**config.mk**
```make
export PLATFORM = ihp-sg13g2
export DESIGN_NAME = sha256_msg_schedule
export DESIGN_NICKNAME = d
export VERILOG_FILES = /design/src/rtl/sha_pkg.sv /design/src/rtl/sha_sigma.sv /design/src/rtl/sha256_msg_schedule.sv
export SDC_FILE = /design/constraint.sdc
export NUM_CORES = 2
export LEC_CHECK = 0
export BUFFER_PORTS_ARGS = -buffer_cell sg13g2_buf_1
export CORE_UTILIZATION = 45
export CTS_CLUSTER_SIZE = 8
export DETAILED_ROUTE_END_ITERATION = 8
export PLACE_DENSITY = 0.69
export SLEW_MARGIN = 15
export SYNTH_ARGS = -nofsm -noshare
export SYNTH_HDL_FRONTEND = slang
export SYNTH_SLANG_ARGS = --single-unit
```
**constraint.sdc**
```tcl
create_clock -name clk -period 2.5 [get_ports clk]
set_input_delay 0.125 -clock clk [delete_from_list [all_inputs] [get_ports clk]]
set_output_delay 0.125 -clock clk [all_outputs]
set_load 0.03 [all_outputs]
```
**src/rtl/sha_pkg.sv**
```systemverilog
// Shared SHA-256 definitions: word width, schedule FSM states and the small-sigma
// functions, used by both the message schedule and the compression core.
package sha_pkg;
  localparam int WORD_W = 32;

  typedef enum logic {
    IDLE = 1'b0,
    RUN  = 1'b1
  } state_e;

  function automatic logic [WORD_W-1:0] rotr(input logic [WORD_W-1:0] x, input int unsigned n);
    return (x >> n) | (x << (WORD_W - n));
  endfunction

  function automatic logic [WORD_W-1:0] s0(input logic [WORD_W-1:0] x);
    return rotr(x, 7) ^ rotr(x, 18) ^ (x >> 3);
  endfunction

  function automatic logic [WORD_W-1:0] s1(input logic [WORD_W-1:0] x);
    return rotr(x, 17) ^ rotr(x, 19) ^ (x >> 10);
  endfunction
endpackage

```
**src/rtl/sha_sigma.sv**
```systemverilog
// Combinational small-sigma pair feeding the schedule recurrence.
module sha_sigma
  import sha_pkg::*;
(
  input  logic [WORD_W-1:0] x0,
  input  logic [WORD_W-1:0] x1,
  output logic [WORD_W-1:0] sig0,
  output logic [WORD_W-1:0] sig1
);
  assign sig0 = s0(x0);
  assign sig1 = s1(x1);
endmodule

```
**src/rtl/sha256_msg_schedule.sv**
```systemverilog
// SHA-256 message schedule: accepts a 512-bit block and streams W[0..ROUNDS-1]
// over a valid/ready port from a 16-word sliding window.
module sha256_msg_schedule
  import sha_pkg::*;
#(
  parameter int ROUNDS = 64,
  parameter int WORD_W = 32
)(
  input  logic              clk,
  input  logic              n_rst,
  input  logic              msg_valid,
  output logic              msg_ready,
  input  logic [511:0]      msg,
  input  logic              abort,
  output logic              w_valid,
  input  logic              w_ready,
  output logic [WORD_W-1:0] w_data,
  output logic [5:0]        w_idx,
  output logic              w_last,
  output logic              done
);
  if (WORD_W != 32) begin : g_bad_word_w
    $error("sha256_msg_schedule: WORD_W must be 32");
  end
  if (ROUNDS < 16 || ROUNDS > 64) begin : g_bad_rounds
    $error("sha256_msg_schedule: ROUNDS must be in 16..64");
  end

  state_e                   state, state_nxt;
  logic [15:0][WORD_W-1:0]  win;
  logic [5:0]               t;
  logic [WORD_W-1:0]        sig0, sig1;
  logic                     at_last, xfer;

  assign at_last = (state == RUN) && (t == 6'(ROUNDS - 1));
  // abort wins over w_ready: the handshake is ignored in an aborting cycle
  assign xfer    = (state == RUN) && w_ready && !abort;

  sha_sigma u_sigma (
    .x0   (win[1]),
    .x1   (win[14]),
    .sig0 (sig0),
    .sig1 (sig1)
  );

  always_ff @(posedge clk or negedge n_rst) begin
    if (!n_rst) state <= IDLE;
    else        state <= state_nxt;
  end

  always_comb begin
    state_nxt = state;
    case (state)
      IDLE:    if (msg_valid) state_nxt = RUN;
      RUN:     if (abort || (xfer && at_last)) state_nxt = IDLE;
      default: state_nxt = IDLE;
    endcase
  end

  always_comb begin
    msg_ready = (state == IDLE);
    w_valid   = (state == RUN);
    w_last    = at_last;
  end

  always_ff @(posedge clk or negedge n_rst) begin
    if (!n_rst) begin
      win  <= '0;
      t    <= '0;
      done <= 1'b0;
    end else begin
      done <= xfer && at_last;
      if (state == IDLE && msg_valid) begin
        for (int j = 0; j < 16; j++) win[j] <= msg[511-32*j -: 32];
        t <= '0;
      end else if (xfer) begin
        win[14:0] <= win[15:1];
        win[15]   <= win[0] + sig0 + win[9] + sig1;
        t         <= t + 6'd1;
      end
    end
  end

  assign w_data = win[0];
  assign w_idx  = t;
endmodule
```
==> run metrics <==
CTS tree built; RSZ-0062 raised after global routing yes; capturing point of the worst reg2reg path win[511]; final-report setup violation count 19; post-synthesis mux area share 0.298%; Worst-Skew Late Latency 350 ps; Syn Inst Count 3,740; maximum operating frequency 360 MHz; r2r setup slk -280 ps; crit path DAT 2990 ps; FF-to-FF Start win[54]; Nets 5,506; 1st-iter DRT viols 2,506; # rows 91; RD Place Congestion 0.600; core area 0.120 mm2; number of CTS-inserted buffers 82; Final WS setup -277 ps; top-area cell type share of the netlist area 46.5%; via count 31,100; share of layout cells above drive strength 1 4.36%; R2R depth 20; I/O Pins 559; Mapped Nets 4,257; vias in the first global route 29,500; Tot GR Track Use 14.0%; Synth cell types 33; Root Buffer buf_16; Clock Path Buffers 3; Post-Syn Area 0.0548 mm2; first-pass GRT wire length 231 mm; CTS clk-pin slew, worst paths 30 ps; Compound-Gate Fraction of Synth Area 20.1%; pin count of the biggest net entering global routing 17; drc violations 0; Worst setup SP type flop; max incr delay on CP 220 ps; Crit Path Class flop to flop; Yosys top cell by area dfrbpq_1; worst hold slack 43.7 ps; Final Util 58.2%; Clock Sinks 520; Post-synth top cells 582 x nand2_1, 572 x o21ai_1, 547 x a21oi_1; Clock Skew 22.9 ps; worst slew pin tran 455 ps; CP Cell Sequence buf_1, xor2_1, xnor2_1, xnor2_1, xnor2_1, xnor2_1, buf_2, o21ai_1, a21oi_1, o21ai_1, nor4_2, buf_1, nand3_1, nand3_1, o21ai_1, buf_1, a21o_1, o21ai_1, xnor2_1, o21ai_1; post-route antenna net violation count 0; XOR/XNOR Fraction of Synth Area 7.89%; largest family of logic cells by synthesized area compound AO/OA/AOI/OAI gates; worst setup path endpoint win[511]; #FFs+latches synth 520; Simple-Gate Fraction of Synth Area 19.3%; WL per Instance 33.3 um; chip height 384 um; synth top area cells dfrbpq_1 46%, o21ai_1 9.5%, a21oi_1 9.1%; routed wire length 167 mm; Setup TNS Final -3150 ps; HP Class input pin to flop; synth warn 1; Area Growth Syn to Fin 27.3%; Slew Limit Fails 0; H-Tree Depth 4; grt ovf 0; Main synth FF type dfrbpq_1; Worst Setup End Kind flop; drt pass-1 iters 6; crit path from win[54]; max-fanout violation count 1; Avg Cell Area, Syn 14.7 um2; sequential fraction of the synthesis area 46.5%; Rel. slew slack 81.9%; PortBufs 558; failing checks max-fanout violations, negative setup slack; Initial Util 45.7%; Antenna diodes 0; Hold Vio Cnt, Final 0; Crit-path slowest cell dfrbpq_1; Die X 384 um; Final period util 111%; mean number of vias per cell 6.22; min cycle time layout 2780 ps; dpl hpwl 136 mm; max_cap viols 0; worst endpoint required time 2710 ps; top-count cell post-synth nand2_1; die area 0.147 mm2; Well Taps 0; status finished, violations left; Worst Path Max Fanout 3; antenna violations before repair 0
==> sequential cells by signal (all words and copies together), names as in the netlist <==
register,count
win,480
w_valid,1
done,1
w_data,32
w_idx,6
==> per-stage QoR <==
step	setup slack [ps]	instances	cell area, um2
floorplan	-105	3740	54800
CTS	-193	4945	68700
detailed placement	-280	4666	61600
finish	-277	5002	69800
global placement	-213	4666	61600
global route	-508	5002	69800
==> logic make-up (layout without fill, tap and decap cells) <==
kind of cell           after synthesis  count (layout)
XOR/XNOR                           298             298
AO/OA/AOI/OAI                     1187            1187
AND/OR/NAND/NOR                   1287            1287
flip-flops                         520             520
buffers and inverters              439            1701
multiplexers                         9               9
==> critical path: cells and delay by family, from the launching register on <==
family,cells,cell delay (ps)
and+or+nand+nor,3,280
buffers and inverters,4,490
xor gates and xnor gates,6,940
AOI/OAI and AO/OA,7,730
DFF,1,220
==> area by class of cell <==
cell class,instances,area (um2)
clock buffers,97,4400
fillers,6483,50100
inverters,28,152
multi-input cells,2781,26200
flip-flops and latches,520,25500
repair buffers,1576,13600
==> layer usage <==
metal,share of wire [%],wire length [um],track usage (%),vias to the layer above
Metal1,-,-,-,15300
Metal2,49,81400,33.4,14600
Metal3,45,74800,22.9,1263
Metal4,6.2,10400,0.582,24
Metal5,0.12,208,0,-
==> cells in the final DEF, fill, tap and decap left out, types with 8 or more instances in the layout <==
| cell type | n |
|---|---|
| nand2_2 | 8 |
| or2_1 | 21 |
| a22oi_1 | 13 |
| dfrbpq_1 | 515 |
| nand3_1 | 12 |
| xor2_1 | 57 |
| dlygate4sd3_1 | 202 |
| nor2b_1 | 8 |
| buf_2 | 75 |
| inv_1 | 28 |
| a221oi_1 | 20 |
| mux2_1 | 9 |
| nor2_2 | 8 |
| nor3_1 | 11 |
| xnor2_1 | 241 |
| buf_16 | 97 |
| a21oi_2 | 10 |
| a21o_1 | 31 |
| buf_1 | 1289 |
| nor2_1 | 97 |
| nand2_1 | 574 |
| buf_8 | 8 |
| and2_1 | 506 |
| a21oi_1 | 541 |
| nand2b_1 | 9 |
| o21ai_1 | 572 |
==> worst min-delay path by stage <==
| stage | from | endpoint | slack (ps) | depth (start not counted) |
|---|---|---|---|---|
| 6_report | msg[227] | win[259] | 40 | 4 |
| 5_1_grt | msg[374] | win[150] | -4 | 4 |
| 2_1_floorplan | n_rst | done | 220 | 0 |
| 3_5_place_dp | win[351] | win[351] | 280 | 2 |
| 4_1_cts | msg[500] | w_data[20] | 0.5 | 4 |
| 3_3_place_gp | win[86] | win[86] | 270 | 2 |
==> repair_timing <==
action	CTS	global route
endpoints found under the setup margin	20	26
resized for setup	18	24
endpoints found under the hold margin	143	59
setup buffers	41	8
pin swaps	31	50
hold buffers	143	59
Power is left out: the tool's default activity adds up to more than one toggle a clock period on the data nets, which glitch-free logic cannot reach.
